**config.mk**
```make
export PLATFORM = asap7
export DESIGN_NAME = compute_clock_controller
export DESIGN_NICKNAME = d
export VERILOG_FILES = /design/src/rtl/compute_clock_pkg.sv /design/src/rtl/lock_synchronizer.sv /design/src/rtl/compute_clock_controller.sv
export SDC_FILE = /design/constraint.sdc
export NUM_CORES = 1
export LEC_CHECK = 0
export BUFFER_PORTS_ARGS = -buffer_cell BUFx2_ASAP7_75t_R
export CAP_MARGIN = 20
export CELL_PAD_IN_SITES_DETAIL_PLACEMENT = 0
export CELL_PAD_IN_SITES_GLOBAL_PLACEMENT = 1
export CORE_MARGIN = 2
export CORE_UTILIZATION = 43
export CORNER = TC
export CTS_CLUSTER_SIZE = 30
export DETAILED_ROUTE_END_ITERATION = 10
export GPL_TIMING_DRIVEN = 0
export PLACE_DENSITY_LB_ADDON = 0.12
export SLEW_MARGIN = 20
export SYNTH_ARGS = -nofsm -noshare
export SYNTH_HDL_FRONTEND = slang
export SYNTH_SLANG_ARGS = --single-unit
```
**constraint.sdc**
```tcl
# times in ps, capacitances in fF
create_clock -name clock -period 430 [get_ports clock]
set_input_delay 86 -clock clock [delete_from_list [all_inputs] [get_ports clock]]
set_output_delay 86 -clock clock [all_outputs]
set_load 3 [all_outputs]
```
**src/rtl/compute_clock_pkg.sv**
```systemverilog
// Shared types for the compute-clock controller: FSM states and stop-cause encodings.
package compute_clock_pkg;

  typedef enum logic [2:0] {
    ST_WAIT_LOCK,
    ST_SETTLE,
    ST_IDLE,
    ST_RUN,
    ST_DRAIN
  } state_t;

  localparam logic [1:0] CAUSE_NONE   = 2'b00;
  localparam logic [1:0] CAUSE_BUDGET = 2'b01;
  localparam logic [1:0] CAUSE_STOP   = 2'b10;
  localparam logic [1:0] CAUSE_LOCK   = 2'b11;

endpackage

```
**src/rtl/lock_synchronizer.sv**
```systemverilog
// Brings the asynchronous MMCM lock into the control domain; latency STAGES cycles.
// Free-running flop chain, no flow control; clears to "unlocked" on reset.
module lock_synchronizer #(
  parameter int STAGES = 2
) (
  input  logic clock,
  input  logic reset,
  input  logic async_in,
  output logic sync_out
);

  (* ASYNC_REG = "TRUE" *) logic [STAGES-1:0] sync_q;

  always_ff @(posedge clock or posedge reset) begin
    if (reset) begin
      sync_q <= '0;
    end else begin
      sync_q <= {sync_q[STAGES-2:0], async_in};
    end
  end

  assign sync_out = sync_q[STAGES-1];

endmodule

```
**src/rtl/compute_clock_controller.sv**
```systemverilog
// Gates the compute clock after a settled MMCM lock and counts released cycles.
// Enable changes one edge after the deciding input; lock loss overrides everything.
module compute_clock_controller
  import compute_clock_pkg::*;
#(
  parameter int CNT_W         = 32,
  parameter int SYNC_STAGES   = 2,
  parameter int SETTLE_CYCLES = 64,
  parameter int DRAIN_CYCLES  = 4
) (
  input  logic             clock,
  input  logic             reset,
  input  logic             locked,
  input  logic             start,
  input  logic [CNT_W-1:0] budget,
  input  logic             stop,
  input  logic             clear_error,
  output logic             compute_clock_en_n,
  output logic             ready,
  output logic             running,
  output logic             done,
  output logic [CNT_W-1:0] cycle_count,
  output logic             lock_lost,
  output logic [1:0]       stop_cause
);

  localparam int SET_W = (SETTLE_CYCLES > 1) ? $clog2(SETTLE_CYCLES) : 1;
  localparam int DRN_W = (DRAIN_CYCLES > 1) ? $clog2(DRAIN_CYCLES) : 1;
  localparam logic [SET_W-1:0] SETTLE_LOAD = SET_W'(SETTLE_CYCLES - 1);
  localparam logic [DRN_W-1:0] DRAIN_LOAD  = DRN_W'(DRAIN_CYCLES - 1);

  state_t           state;
  logic             lock_s;
  logic [SET_W-1:0] settle_cnt;
  logic [DRN_W-1:0] drain_cnt;
  logic [CNT_W-1:0] budget_q;
  logic             budget_end;

  lock_synchronizer #(
    .STAGES(SYNC_STAGES)
  ) u_lock_sync (
    .clock   (clock),
    .reset   (reset),
    .async_in(locked),
    .sync_out(lock_s)
  );

  assign budget_end = (budget_q != '0) && (cycle_count == budget_q - CNT_W'(1));
  assign running    = ~compute_clock_en_n;

  always_ff @(posedge clock or posedge reset) begin
    if (reset) begin
      state              <= ST_WAIT_LOCK;
      settle_cnt         <= '0;
      drain_cnt          <= '0;
      budget_q           <= '0;
      compute_clock_en_n <= 1'b1;
      ready              <= 1'b0;
      done               <= 1'b0;
      cycle_count        <= '0;
      lock_lost          <= 1'b0;
      stop_cause         <= CAUSE_NONE;
    end else begin
      done <= 1'b0;
      // A loss below is assigned later in this block, so it wins over a clear.
      if (clear_error) lock_lost <= 1'b0;

      case (state)
        ST_WAIT_LOCK: begin
          if (lock_s) begin
            state      <= ST_SETTLE;
            settle_cnt <= SETTLE_LOAD;
          end
        end

        ST_SETTLE: begin
          if (!lock_s) begin
            state <= ST_WAIT_LOCK;
          end else if (settle_cnt == '0) begin
            state <= ST_IDLE;
            ready <= 1'b1;
          end else begin
            settle_cnt <= settle_cnt - SET_W'(1);
          end
        end

        default: begin
          if (!lock_s) begin
            state              <= ST_WAIT_LOCK;
            ready              <= 1'b0;
            compute_clock_en_n <= 1'b1;
            lock_lost          <= 1'b1;
            if (state == ST_RUN || state == ST_DRAIN) begin
              stop_cause <= CAUSE_LOCK;
              done       <= 1'b1;
            end
          end else begin
            case (state)
              ST_IDLE: begin
                if (start) begin
                  state              <= ST_RUN;
                  ready              <= 1'b0;
                  compute_clock_en_n <= 1'b0;
                  budget_q           <= budget;
                  cycle_count        <= '0;
                  stop_cause         <= CAUSE_NONE;
                end
              end

              ST_RUN: begin
                if (cycle_count != '1) cycle_count <= cycle_count + CNT_W'(1);
                // Budget is checked first so a coincident stop reports the budget.
                if (budget_end) begin
                  compute_clock_en_n <= 1'b1;
                  stop_cause         <= CAUSE_BUDGET;
                  state              <= ST_DRAIN;
                  drain_cnt          <= DRAIN_LOAD;
                end else if (stop) begin
                  compute_clock_en_n <= 1'b1;
                  stop_cause         <= CAUSE_STOP;
                  state              <= ST_DRAIN;
                  drain_cnt          <= DRAIN_LOAD;
                end
              end

              ST_DRAIN: begin
                if (drain_cnt == '0) begin
                  done  <= 1'b1;
                  ready <= 1'b1;
                  state <= ST_IDLE;
                end else begin
                  drain_cnt <= drain_cnt - DRN_W'(1);
                end
              end

              default: begin
                state <= ST_WAIT_LOCK;
              end
            endcase
          end
        end
      endcase
    end
  end

endmodule

```
After elaboration in Yosys (flattened, before gate mapping) --
Cells that the tools add are included.
Word-level totals: flip-flop bits (word level) 83, input bits 38
Cells by class: $add $sub $neg 4, equality and inequality tests 24, muxes and demuxes 46, bitwise gates (word level) 3, reductions and logical operators 19
Operators with widths (count):
- two-way mux 32 bit | 2
- case mux 32 bit (2 select lines) | 1
- adder 32 x 1 -> 32 bit, second input constant | 1
- == test 32 bit | 1
- inequality test 32 bit, second input constant | 1
- nonzero test 32 bit | 1
- subtractor 32 x 1 -> 32 bit, second input constant | 1
- two-way mux 3 bit | 8
- AND reduction 5 bit | 4
- two-way mux 6 bit | 3
- two-way mux 1 bit | 16
- two-way mux 2 bit | 8
- inequality test 4 bit, second input constant | 4
- inequality test 3 bit, second input constant | 4
- case mux 6 bit (2 select lines) | 1
- AND reduction 4 bit | 3
- inequality test 5 bit, second input constant | 2
- case mux 3 bit (3 select lines) | 1
- inequality test 2 bit, second input constant | 4
- case mux 2 bit (2 select lines) | 2
- nonzero test 2 bit | 4
- == test 3 x 2 -> 1 bit, second input constant | 2
- zero test 6 bit | 1
- inequality test 2 x 1 -> 1 bit, second input constant | 3
- other kinds (14) | 18

Logic depth before layout (Yosys ltp) --
Gate-level depths: netlist of run 1.
depth in word-level cells 7, gate-level depth with buffers 11

Modules after synthesis --
Synthesis of run 1 repeated with hierarchy kept, for this count alone.
Unflattened totals: cell total of the unflattened synthesis 605, area, all modules 82.946 um^2
Modules (own cells, without submodules):
- compute_clock_controller | instances 1, cells an instance 599, area each 81.925 um^2
- lock_synchronizer | instances 1, cells an instance 6, area each 1.021 um^2

Worst setup path after synthesis of run 1 --
OpenSTA, ideal clock, no wires.
path kind register to register, start point register budget_q[8], end point register drain_cnt[1], setup time 28.1 ps, arrival time 404.8 ps, required time 401.9 ps, path slack -2.9 ps, stages on the path, launching flop included 10, period minus slack after synthesis 432.9 ps, cells stage by stage DFFASRHQNx1 AND4x1 AND4x1 XNOR2x2 OR5x1 OR5x1 OR4x1 BUFx3 AND2x2 AOI211x1
Between the ends: longest elaborated chain between the ends 5
RTL lines:
- from (decl) | RTL line compute_clock_controller.sv:36 | logic [CNT_W-1:0] budget_q;
- from (signal assigned) | RTL line compute_clock_controller.sv:104 | budget_q <= budget;
- subtractor 32 x 1 -> 32 bit | RTL line compute_clock_controller.sv:48 | assign budget_end = (budget_q != '0) && (cycle_count == budget_q - CNT_W'(1));
- == test 32 bit | RTL line compute_clock_controller.sv:48
- logical AND 1 bit * | RTL line compute_clock_controller.sv:48
- inequality test 3 bit (no line) / two-way mux 2 bit (equally long branches)
- AND reduction 5 bit (no line) / case mux 2 bit (2 select lines) (equally long branches)
- to (signal assigned) | RTL line compute_clock_controller.sv:132 | drain_cnt <= drain_cnt - DRN_W'(1);
- to (decl) | RTL line compute_clock_controller.sv:35 | logic [DRN_W-1:0] drain_cnt;
Mark *: on every way between the ends. The rest lies on a longest branch, timed or not. A chain may end at the register's enable or synchronous reset.

Worst setup path in the final report of run 1 --
start point register cycle_count[1], end point register cycle_count[30]
Between the ends: longest elaborated chain between the ends 3
RTL lines:
- from (decl) | RTL line compute_clock_controller.sv:22 | output logic [CNT_W-1:0] cycle_count,
- from (signal assigned) | RTL line compute_clock_controller.sv:111 | if (cycle_count != '1) cycle_count <= cycle_count + CNT_W'(1);
- adder 32 x 1 -> 32 bit / inequality test 32 bit (equally long branches) | RTL line compute_clock_controller.sv:111
- two-way mux 32 bit / inequality test 2 x 1 -> 1 bit (equally long branches)
- case mux 32 bit (2 select lines) / AND reduction 5 bit (equally long branches)
Several ways; a longest one is shown, not always the timed one. The select of a mux whose other input is x is not followed.

==> flow_summary_export.csv, run 1 <==
group,metric,value,unit
synth,post_synth.cell_area_avg,0.141,sq um
run_status,run_status,"finished clean",
sta,report.final.slew_viol_count,0,
setup_path,cp_cell_sequence,"OR5x1, OR5x1, OR4x2, OR5x2, OR3x2, OAI21x1, AND3x2",
detailed_routing,detailroute.via_count,6272,
synth,synth.cell_area,81.1,sq um
clock_tree,cts_root_buf,"BUFx4_ASAP7_75t_R",
floorplan,die_area,314,sq um
setup_path,critical_path.slowest_cell,"OR5x2_ASAP7_75t_R",
clock_tree,clock_tree.htree_level_count,3,
clock_tree,cts_hold_repair.buffers,0,
synth,yosys_warnings,1,
global_route,grtUsageTotal,0.0739,
hold_path,hold_crit_class,"in2reg",
clock_tree,clk-insertion-delay-late,66,ps
cells_and_area,diodes,0,
global_route,wire_length_of_the_first_global_routing_pass,3.03,mm
setup_path,path_max_fanout,5,
power_and_ir_drop,vdd_ir_drop_max,2.98,mV
synth,post_synthesis_sequential_area_ratio,0.388,
floorplan,die_h,17.7,um
run,max_cap_viol_count,0,
cells_and_area,syn2layout_area_growth,22.9,%
hold_path,worst_hold_path.num_cells,1,
sta,setup_violations,0,
detailed_routing,drcViolationCount,0,
placed_design,place_congestion,0.584,
setup_path,worstPathBufferInverterCount,0,
setup_path,timing.reg2reg.worst_path_depth,7,
floorplan,core.rowCount,50,
setup_path,cp-end-kind,"flop",
floorplan,ios,77,
cells_and_area,drive_gt1_frac,0.396,
cells_and_area,finalInstanceArea,99.7,sq um
detailed_routing,first_pass_iteration_count_of_the_detailed_router,4,
sta,worst_clock_skew,5.18,ps
placed_design,dpl.hpwl,1.48,mm
floorplan,core_region_area,184,sq um
sta,unrepaired_setup_endpoints_after_global_routing,"no",
global_route,grt_max_degree,31,
clock_tree,clk_pin_slew,26,ps
detailed_routing,violation_count_after_the_first_detailed_routing_iteration,173,
synth,synth_cell_type_count,42,
sta,min_period,420,ps
setup_path,critical_path_cell_count,7,
power_and_ir_drop,post-layout-total-power,0.00131,W
sta,worst_slew_margin_rel,0.657,
setup_path,critPathTopFamily,"simple AND/OR/NAND/NOR gates",
detailed_routing,detail_route.wl_per_cell,2.19,um
sta,worst_slack,9.86,ps
setup_path,crit_required,478,ps
synth,synth_seq_cells,83,
placed_design,placed_cell_area,93.9,sq um
detailed_routing,finalWirelength,1.95,mm
setup_path,worstSetupPathType,"reg2reg",
global_route,globalRoute.totalOverflow,0,
placed_design,portBuffers,76,
cells_and_area,fin_nets,821,
synth,number_of_standard_cells_after_synthesis,577,
floorplan,chipWidth,17.7,um
clock_tree,cts_made_buffers,9,
placed_design,detailedPlace.worstSlack,-63.6,ps
power_and_ir_drop,static_leakage_power,77.6,nW
setup_path,crit_arrival,468,ps
detailed_routing,antenna_violating_nets_post_route,0,
power_and_ir_drop,pwr_density_cell,13100,nW/um^2
sta,max_freq,2380,MHz
setup_path,critical-path-top-cell-by-count,"OR5x1_ASAP7_75t_R",
synth,async_flop_share,1.00,
floorplan,floorplan.initialDensity,0.440,
sta,min_period_over_period,0.977,
detailed_routing,routed_via_density,7.06,
clock_tree,clk_path_buf_depth,2,
sta,finalHoldViolations,0,
synth,synth_ff_type,"DFFASRHQNx1_ASAP7_75t_R",
sta,worst_slew_pin_slew,110,ps
setup_path,crit_path_max_incr_delay,69,ps
global_route,grt_pass1_vias,5662,
setup_path,worst_setup_path_start_kind,"flop",
clock_tree,cts_tree,"done",
clock_tree,cts_num_sinks,83,
routing by layer:
layer | wire length [um] | up-vias | GRT usage
M1 | - | 2343 | -
M2 | 791 | 3522 | 0.176
M3 | 925 | 352 | 0.140
M4 | 169 | 55 | 0.0219
M5 | 60 | 0 | 0.0229
M6 | 0 | 0 | 0
M7 | 0 | - | 0
stage by stage:
step	util	setup TNS, ps	hold slack (ps)	cells
after floorplan	-	0	46.6	659
after global placement	0.505	-2840	46.9	835
after detailed placement	0.509	-2823	47.2	837
after CTS	0.534	0	14.8	878
after global routing	0.540	0	11.4	888
final	0.540	0	18.2	888
state kept, by name, indices dropped and copies added (netlist names):
signal / count
budget_q: 32
compute_clock_en_n: 1
cycle_count: 32
done: 1
drain_cnt: 2
lock_lost: 1
ready: 1
settle_cnt: 6
state: 3
stop_cause: 2
u_lock_sync.sync_q: 2
path summary, 6_finish.rpt:
path	start	end	slack [ps]
setup reg to reg	cycle_count[1]	cycle_count[30]	10
max in group asynchronous	reset	cycle_count[0]	281
hold reg to reg	u_lock_sync.sync_q[0]	u_lock_sync.sync_q[1]	46
hold / removal	locked	u_lock_sync.sync_q[0]	18
setup / recovery	cycle_count[1]	cycle_count[30]	10
min in group asynchronous	reset	cycle_count[20]	34
power breakdown:
part,leakage (nW),total [W],switching (W),internal [W]
combinational,60.7,0.000726,0.000345,0.000381
sequential,14.6,0.000430,0.000101,0.000329
clock,2.29,0.000153,0.0000813,0.0000719
total,77.6,0.00131,0.000528,0.000782
timing repair:
action                                 CTS  global route
endpoints found under the hold margin    0             0
gates resized for setup                 15            12
setup endpoints to repair               71            55
setup buffers                           26            11
gates cloned                             0             1
pin swaps                                7             8
cell type report:
type | instances | area (sq um)
repair buffers | 116 | 9.72
clock buffers | 14 | 1.65
multi-input cells | 407 | 45.1
well taps | 100 | 2.92
flip-flops and latches | 83 | 31.5
plain buffers | 26 | 2.49
tie cells | 83 | 3.63
fillers | 1013 | 84.8
clock inverters | 2 | 0.190
inverters | 57 | 2.55
cells in the mapped netlist (2+ instances only):
cell	instances	area share
DFFASRHQNx1_ASAP7_75t_R	83	0.39
INVx1_ASAP7_75t_R	57	0.031
NAND2x1_ASAP7_75t_R	47	0.051
AND2x2_ASAP7_75t_R	40	0.043
OA21x2_ASAP7_75t_R	37	0.047
AND3x1_ASAP7_75t_R	34	0.037
XNOR2x2_ASAP7_75t_R	33	0.065
AND4x1_ASAP7_75t_R	27	0.034
AO21x1_ASAP7_75t_R	24	0.026
AOI21x1_ASAP7_75t_R	20	0.029
BUFx2_ASAP7_75t_R	20	0.018
OAI21x1_ASAP7_75t_R	19	0.027
OR4x1_ASAP7_75t_R	18	0.023
OR3x1_ASAP7_75t_R	16	0.017
NOR2x1_ASAP7_75t_R	14	0.015
XOR2x2_ASAP7_75t_R	13	0.026
BUFx3_ASAP7_75t_R	9	0.0097
OR5x1_ASAP7_75t_R	7	0.010
AND5x1_ASAP7_75t_R	6	0.0086
AOI211x1_ASAP7_75t_R	6	0.013
NAND3x1_ASAP7_75t_R	6	0.012
AO22x1_ASAP7_75t_R	5	0.0081
OR2x2_ASAP7_75t_R	5	0.0054
AO221x1_ASAP7_75t_R	4	0.0072
OA211x2_ASAP7_75t_R	4	0.0058
AO31x2_ASAP7_75t_R	3	0.0086
AOI22x1_ASAP7_75t_R	3	0.0054
AO32x1_ASAP7_75t_R	2	0.0029
NOR3x1_ASAP7_75t_R	2	0.0040
placed cells by master, fill, tap and decap left out, types with 13 or more instances in the layout:
cell type | Yosys | layout
AND2x2_ASAP7_75t_R | 40 | 38
AND3x1_ASAP7_75t_R | 34 | 34
AND4x1_ASAP7_75t_R | 27 | 22
AO21x1_ASAP7_75t_R | 24 | 24
AOI21x1_ASAP7_75t_R | 20 | 20
BUFx2_ASAP7_75t_R | 20 | 88
BUFx3_ASAP7_75t_R | 9 | 43
DFFASRHQNx1_ASAP7_75t_R | 83 | 83
INVx1_ASAP7_75t_R | 57 | 54
NAND2x1_ASAP7_75t_R | 47 | 47
NOR2x1_ASAP7_75t_R | 14 | 14
OA21x2_ASAP7_75t_R | 37 | 37
OAI21x1_ASAP7_75t_R | 19 | 19
OR3x1_ASAP7_75t_R | 16 | 16
OR4x1_ASAP7_75t_R | 18 | 17
TIEHIx1_ASAP7_75t_R | 1 | 83
XNOR2x2_ASAP7_75t_R | 33 | 33
XOR2x2_ASAP7_75t_R | 13 | 13
logic make-up (layout without fill, tap and decap cells):
group / count (synthesis) / count (layout) / synth area share
other: 1 / 83 / 0.000539
xor gates and xnor gates: 47 / 47 / 0.0931
AOI/OAI and AO/OA: 132 / 132 / 0.189
and+or+nand+nor: 228 / 228 / 0.271
buffers and inverters: 86 / 215 / 0.0584
DFF: 83 / 83 / 0.388
No activity file was read; power rests on OpenSTA's default activity.
==> inputs of run 2 (changes only) <==
--- a/config.mk
+++ b/config.mk
@@ -5,6 +5,7 @@
 export SDC_FILE = /design/constraint.sdc
 export NUM_CORES = 1
 export LEC_CHECK = 0
+export ABC_AREA = 1
 export BUFFER_PORTS_ARGS = -buffer_cell BUFx2_ASAP7_75t_R
 export CAP_MARGIN = 20
 export CELL_PAD_IN_SITES_DETAIL_PLACEMENT = 0
==> flow_summary_export.csv, run 2 <==
group,metric,value,unit
setup_path,worstSetupPathType,"reg2reg",
global_route,globalRoute.totalOverflow,0,
detailed_routing,detailroute.via_count,6748,
sta,worst_slew_pin_slew,111,ps
sta,min_period_over_period,0.971,
setup_path,worst_setup_path_start_kind,"flop",
detailed_routing,routed_via_density,6.43,
synth,async_flop_share,1.00,
clock_tree,cts_root_buf,"BUFx4_ASAP7_75t_R",
sta,worst_slew_margin_rel,0.652,
global_route,grt_max_degree,34,
cells_and_area,layout_commonest_cell,"NOR2x1_ASAP7_75t_R",
synth,biggest_area_consumer_among_synthesized_cells,"DFFASRHQNx1_ASAP7_75t_R",
run,max_cap_viol_count,0,
clock_tree,cts_hold_repair.buffers,0,
synth,synth_cell_type_count,38,
setup_path,path_max_fanout,10,
floorplan,floorplan.initialDensity,0.439,
cells_and_area,fin_nets,975,
cells_and_area,diodes,0,
hold_path,hold_path_startpoint,"locked",
cells_and_area,area_used_by_multi_input_combinational_logic,56.2,sq um
power_and_ir_drop,power.switching,0.000624,W
clock_tree,cts_num_sinks,83,
power_and_ir_drop,vdd_ir_drop_max,3.41,mV
cells_and_area,num-fill-cells,1214,
synth,synthTopCellsByCount,"134 x NOR2x1_ASAP7_75t_R, 91 x INVx1_ASAP7_75t_R, 91 x NAND2x1_ASAP7_75t_R",
setup_path,cp-end-kind,"flop",
synth,yosys_warnings,1,
sta,worst_slack,12.4,ps
detailed_routing,finalWirelength,2.11,mm
clock_tree,clk-insertion-delay-late,66,ps
detailed_routing,antenna_violating_nets_post_route,0,
sta,setup_violations,0,
sta,max_freq,2390,MHz
placed_design,dpl.hpwl,1.68,mm
setup_path,cp_cell_sequence,"BUFx6f, INVx8, AND3x2, AND3x4, NAND2x2, NOR2x2, NAND2x2, NOR2x2, NAND2x2, NOR2x2, NAND3x2, NOR2x2, AOI21x1, BUFx3, BUFx6f, AO21x1, NOR2x1",
setup_path,timing.reg2reg.worst_path_depth,17,
setup_path,critical_path.slowest_cell,"DFFASRHQNx1_ASAP7_75t_R",
global_route,wire_length_of_the_first_global_routing_pass,3.30,mm
clock_tree,cts_made_buffers,9,
floorplan,core.rowCount,54,
sta,worst_clock_skew,4.87,ps
cells_and_area,mostFrequentLayoutCells,"132 x NOR2x1_ASAP7_75t_R, 91 x BUFx2_ASAP7_75t_R, 90 x INVx1_ASAP7_75t_R",
sta,report.final.slew_viol_count,0,
power_and_ir_drop,power.share.switching,0.450,
global_route,grtUsageTotal,0.0736,
synth,post_synthesis_sequential_area_ratio,0.335,
clock_tree,clock_tree.htree_level_count,3,
synth,post_synth.cell_area_avg,0.128,sq um
detailed_routing,first_pass_iteration_count_of_the_detailed_router,3,
placed_design,portBuffers,76,
clock_tree,clk_pin_slew,27,ps
floorplan,core_region_area,214,sq um
sta,finalHoldViolations,0,
setup_path,worst-r2r-setup-slack,12,ps
clock_tree,cts_tree,"done",
hold_path,min_to,"u_lock_sync.sync_q[0]",
power_and_ir_drop,cell_internal_pwr,0.000762,W
power_and_ir_drop,static_leakage_power,82.9,nW
cells_and_area,syn2layout_area_growth,19.4,%
setup_path,startpoint,"cycle_count[0]",
global_route,grt_pass1_vias,6373,
synth,synth.most_common_cell,"NOR2x1_ASAP7_75t_R",
detailed_routing,drcViolationCount,0,
detailed_routing,m4_wirelength_from_detailed_routing,169,um
synth,synth.cell_area,94.0,sq um
cells_and_area,reg.largest.list,"budget_q: 32 flops, cycle_count: 32 flops, settle_cnt: 6 flops",
placed_design,detailedPlace.worstSlack,-37.6,ps
detailed_routing,violation_count_after_the_first_detailed_routing_iteration,106,
hold_path,hold_crit_class,"in2reg",
synth,synth_ff_type,"DFFASRHQNx1_ASAP7_75t_R",
setup_path,crit_arrival,466,ps
run_status,run_status,"finished clean",
floorplan,chipWidth,18.8,um
cells_and_area,area.sequential,31.5,sq um
floorplan,ios,77,
power_and_ir_drop,p_comb_frac,0.591,
placed_design,place_congestion,0.573,
synth,netlist.area_leader.share,0.335,
power_and_ir_drop,seq_power_share,0.305,
power_and_ir_drop,power_frac_clock,0.104,
floorplan,die_h,18.8,um
synth,synthTopCellsByArea,"DFFASRHQNx1_ASAP7_75t_R 33%, NOR2x1_ASAP7_75t_R 12%, NAND2x1_ASAP7_75t_R 8.5%, XOR2x2_ASAP7_75t_R 7.5%, AO21x1_ASAP7_75t_R 5.1%",
cells_and_area,drive_gt1_frac,0.300,
synth,number_of_standard_cells_after_synthesis,732,
setup_path,crit_path_max_incr_delay,64,ps
power_and_ir_drop,post-layout-total-power,0.00139,W
detailed_routing,m2_length,860,um
detailed_routing,m3_length,1.02,mm
setup_path,worst_flop_to_flop_path_startpoint,"cycle_count[0]",
hold_path,worst_hold_path.num_cells,1,
sta,unrepaired_setup_endpoints_after_global_routing,"no",
setup_path,timing.rr.end,"cycle_count[4]",
clock_tree,clk_path_buf_depth,2,
power_and_ir_drop,pwr_density_cell,12400,nW/um^2
floorplan,die_area,353,sq um
sta,min_period,418,ps
setup_path,critical-path-top-cell-by-count,"NOR2x2_ASAP7_75t_R",
setup_path,crit_required,478,ps
detailed_routing,detail_route.wl_per_cell,2.00,um
synth,synth_seq_cells,83,
[run 2: power groups by stage]
stage / Combinational (W) / Clock (W) / Sequential, W
floorplan: 0.000667 / 0 / 0.000420
global placement: 0.000756 / 0 / 0.000437
detailed placement: 0.000764 / 0 / 0.000437
CTS: 0.000797 / 0.000147 / 0.000424
global route: 0.000861 / 0.000153 / 0.000430
finish: 0.000819 / 0.000144 / 0.000423
[run 2: cell type report]
class                           count  area share
Buffer                             21      0.0207
Clock buffer                       13      0.0129
Clock inverter                      3     0.00221
Inverter                          100      0.0413
Multi-Input combinational cell    527       0.501
Sequential cell                    83       0.280
Tap cell                          108      0.0281
Tie cell                           83      0.0324
Timing Repair Buffer              112      0.0815
[run 2: worst max-delay path: cells and delay by family, from the launching register on]
family	cells	cell delay, ps
AOI/OAI and AO/OA	2	46
buffers and inverters	4	85
DFF	1	64
and+or+nand+nor	11	195
[run 2: routing by layer]
layer  GRT usage  share of wire
M2         0.173           0.41
M3         0.146           0.48
M5        0.0159          0.027
M7             0              0
M4        0.0228          0.080
M6             0              0
[run 2: worst max-delay path by stage]
stage / endpoint / slack [ps] / cells after the start
2_1_floorplan: cycle_count[5] / -3 / 15
3_3_place_gp: compute_clock_en_n / -81 / 2
3_5_place_dp: compute_clock_en_n / -38 / 12
4_1_cts: compute_clock_en_n / 1 / 13
5_1_grt: cycle_count[4] / 0.5 / 17
6_report: cycle_count[4] / 12 / 17
[run 2: timing repair]
| action | CTS | global route |
|---|---|---|
| pin swaps | 4 | 9 |
| hold endpoints to repair | 0 | 0 |
| gates cloned | 1 | 0 |
| endpoints found under the setup margin | 40 | 36 |
| resized for setup | 3 | 7 |
| setup buffers | 17 | 16 |
[run 2: stage by stage]
| stage | util | hold WS (ps) | std cells | TNS [ps] | cell area, sq um |
|---|---|---|---|---|---|
| 2_1_floorplan | - | 46.6 | 814 | -15.5 | 97.5 |
| 3_3_place_gp | 0.496 | 47.5 | 998 | -955 | 106 |
| 3_5_place_dp | 0.499 | 47.3 | 1000 | -1093 | 107 |
| 4_1_cts | 0.515 | 14.6 | 1034 | 0 | 110 |
| 5_1_grt | 0.524 | 12.2 | 1050 | 0 | 112 |
| 6_report | 0.524 | 17.2 | 1050 | 0 | 112 |
[run 2: logic make-up (layout without fill, tap and decap cells)]
family | after synthesis | count (layout) | synth area share
other cells | 1 | 83 | 0.000466
flops | 83 | 83 | 0.335
simple gates | 322 | 322 | 0.329
xor+xnor | 58 | 58 | 0.0990
compound gates | 147 | 147 | 0.166
buf+inv | 121 | 249 | 0.0709
==> inputs of run 3 (changes only) <==
--- a/config.mk
+++ b/config.mk
@@ -11,12 +11,13 @@
 export CELL_PAD_IN_SITES_DETAIL_PLACEMENT = 0
 export CELL_PAD_IN_SITES_GLOBAL_PLACEMENT = 1
 export CORE_MARGIN = 2
-export CORE_UTILIZATION = 43
+export CORE_UTILIZATION = 40
 export CORNER = TC
+export CTS_BUF_LIST = BUFx16f_ASAP7_75t_R
 export CTS_CLUSTER_SIZE = 30
 export DETAILED_ROUTE_END_ITERATION = 10
 export GPL_TIMING_DRIVEN = 0
-export PLACE_DENSITY_LB_ADDON = 0.12
+export PLACE_DENSITY = 0.71
 export SLEW_MARGIN = 20
 export SYNTH_ARGS = -nofsm -noshare
 export SYNTH_HDL_FRONTEND = slang
==> flow_summary_export.csv, run 3 (synthesis gave the netlist of run 2 again) <==
group,metric,value,unit
run_status,run_status,"finished clean",
floorplan,floorplan.initialDensity,0.408,
clock_tree,clk-insertion-delay-late,51,ps
sta,unrepaired_setup_endpoints_after_global_routing,"yes",
sta,setup_violations,0,
hold_path,hold_crit_class,"in2reg",
cells_and_area,area_used_by_multi_input_combinational_logic,56.2,sq um
global_route,grt_pass1_vias,6183,
global_route,grt_max_degree,36,
cells_and_area,fin_nets,971,
detailed_routing,detail_route.wl_per_cell,2.04,um
floorplan,chipWidth,19.3,um
setup_path,cp-end-kind,"flop",
setup_path,timing.reg2reg.worst_path_depth,16,
sta,max_freq,2370,MHz
placed_design,place_congestion,0.553,
setup_path,path_max_fanout,10,
setup_path,timing.rr.end,"cycle_count[6]",
cells_and_area,post_layout_nonfiller_instances,1050,
hold_path,min_to,"u_lock_sync.sync_q[0]",
sta,worst_slew_pin_slew,67.4,ps
detailed_routing,finalWirelength,2.14,mm
cells_and_area,drive_gt1_frac,0.299,
sta,report.final.slew_viol_count,0,
cells_and_area,syn2layout_area_growth,21.3,%
setup_path,crit_required,461,ps
clock_tree,cts_num_sinks,83,
setup_path,critical_path.slowest_cell,"DFFASRHQNx1_ASAP7_75t_R",
setup_path,crit_arrival,453,ps
clock_tree,cts_tree,"done",
setup_path,crit_path_max_incr_delay,58,ps
setup_path,worst-r2r-setup-slack,8,ps
power_and_ir_drop,static_leakage_power,86.0,nW
detailed_routing,drcViolationCount,0,
setup_path,worst_setup_path_start_kind,"flop",
sta,finalHoldViolations,0,
placed_design,portBuffers,76,
setup_path,worstPathBufferInverterCount,4,
hold_path,worst_hold_path.num_cells,1,
placed_design,dpl.hpwl,1.70,mm
setup_path,critical-path-top-cell-by-count,"NOR2x2_ASAP7_75t_R",
cells_and_area,finalInstanceArea,114,sq um
global_route,grtUsageTotal,0.0709,
sta,worst_slew_margin_rel,0.789,
setup_path,worst_flop_to_flop_path_startpoint,"cycle_count[0]",
hold_path,hold_path_startpoint,"locked",
sta,min_period,422,ps
cells_and_area,layout_commonest_cell,"NOR2x1_ASAP7_75t_R",
setup_path,worstSetupPathType,"reg2reg",
detailed_routing,detailroute.via_count,6597,
placed_design,placed_cell_area,107,sq um
global_route,wire_length_of_the_first_global_routing_pass,3.30,mm
detailed_routing,routed_via_density,6.28,
clock_tree,clock_tree.htree_level_count,3,
cells_and_area,reg.largest.list,"budget_q: 32 flops, cycle_count: 32 flops, settle_cnt: 6 flops",
run,max_cap_viol_count,0,
floorplan,ios,77,
floorplan,core_region_area,230,sq um
floorplan,die_h,19.3,um
power_and_ir_drop,vdd_ir_drop_max,3.67,mV
global_route,globalRoute.totalOverflow,0,
detailed_routing,antenna_violating_nets_post_route,0,
floorplan,core.rowCount,56,
placed_design,detailedPlace.worstSlack,-42.5,ps
detailed_routing,violation_count_after_the_first_detailed_routing_iteration,101,
clock_tree,cts_root_buf,"BUFx16f_ASAP7_75t_R",
floorplan,die_area,373,sq um
cells_and_area,mostFrequentLayoutCells,"131 x NOR2x1_ASAP7_75t_R, 90 x INVx1_ASAP7_75t_R, 89 x BUFx2_ASAP7_75t_R",
sta,worst_slack,8.15,ps
sta,worst_clock_skew,5.59,ps
detailed_routing,first_pass_iteration_count_of_the_detailed_router,2,
clock_tree,cts_made_buffers,9,
setup_path,critPathTopFamily,"simple AND/OR/NAND/NOR gates",
sta,min_period_over_period,0.981,
placed_design,placedCellCount,1004,
sta,worst_hold_slack,39.7,ps
setup_path,cp_cell_sequence,"BUFx6f, INVx8, AND3x2, AND3x4, NAND2x2, NOR2x2, NAND2x2, NOR2x2, NAND2x2, NOR2x2, NAND3x2, NOR2x2, AOI21x1, BUFx6f, BUFx6f, AO21x2",
power_and_ir_drop,pwr_density_cell,13100,nW/um^2
clock_tree,clk_pin_slew,13,ps
clock_tree,clk_path_buf_depth,2,
cells_and_area,area.sequential,31.5,sq um
cells_and_area,num-fill-cells,1358,
cells_and_area,diodes,0,
==> run 3: changes by cell type in the layout (fill, tap and decap cells not counted), moves of 3 or more <==
cell	delta
BUFx3_ASAP7_75t_R	-6
BUFx4_ASAP7_75t_R	-9
BUFx6f_ASAP7_75t_R	+3
BUFx16f_ASAP7_75t_R	+10
==> run 3: where the power goes <==
part	internal [W]	switching, W	leakage (nW)
registers	0.000314	0.000111	13.8
logic	0.000387	0.000430	67.0
clock network	0.000150	0.000104	5.19
total	0.000851	0.000645	86.0
==> run 3: per-layer routing <==
metal	wire length (um)	global-route usage	up-vias	share of wire
M1	-	-	2620	-
M2	892	0.162	3709	0.42
M3	1060	0.144	211	0.50
M4	119	0.0189	57	0.056
M5	66	0.0197	0	0.031
M6	0	0	0	0
M7	0	0	-	0
==> run 3: per-stage QoR <==
stage	power (W)	util	setup TNS, ps
after floorplan	0.00109	-	-15.5
after global placement	0.00119	0.462	-982
after detailed placement	0.00120	0.465	-938
after CTS	0.00148	0.487	0
after global routing	0.00156	0.495	-115
final	0.00150	0.495	0
==> run 3: area by class of cell <==
type	instances	share of cell area
Clock inverter	7	0.00473
Timing Repair Buffer	109	0.0799
Multi-Input combinational cell	527	0.493
Buffer	20	0.0193
Tap cell	112	0.0287
Inverter	100	0.0407
Tie cell	83	0.0318
Sequential cell	83	0.276
Clock buffer	9	0.0253
==> run 3: how the worst max path moves through the flow <==
stage                        start                  to  slack [ps]  depth (start not counted)
detailed placement     budget_q[0]  compute_clock_en_n         -42                         12
finish              cycle_count[0]      cycle_count[6]           8                         16
global route        cycle_count[0]      cycle_count[6]          -7                         16
global placement             reset  compute_clock_en_n         -82                          2
CTS                    budget_q[6]  compute_clock_en_n         0.7                         13
floorplan           cycle_count[1]      cycle_count[5]          -3                         15
==> run 3: worst register-to-register path, stage delays in order (launching register included) <==
cell and delay [ps]:
DFFASRHQNx1_ASAP7_75t_R 58, BUFx6f_ASAP7_75t_R 23, INVx8_ASAP7_75t_R 7, AND3x2_ASAP7_75t_R 20, AND3x4_ASAP7_75t_R 28, NAND2x2_ASAP7_75t_R 18
NOR2x2_ASAP7_75t_R 18, NAND2x2_ASAP7_75t_R 22, NOR2x2_ASAP7_75t_R 16, NAND2x2_ASAP7_75t_R 21, NOR2x2_ASAP7_75t_R 19, NAND3x2_ASAP7_75t_R 25
NOR2x2_ASAP7_75t_R 17, AOI21x1_ASAP7_75t_R 30, BUFx6f_ASAP7_75t_R 30, BUFx6f_ASAP7_75t_R 24, AO21x2_ASAP7_75t_R 25
==> run 3: timing repair <==
item,in CTS,in global routing
pin swaps,3,9
setup endpoints to repair,40,36
cloned,1,1
hold buffers,0,0
setup buffers,14,15
gates resized for setup,4,10
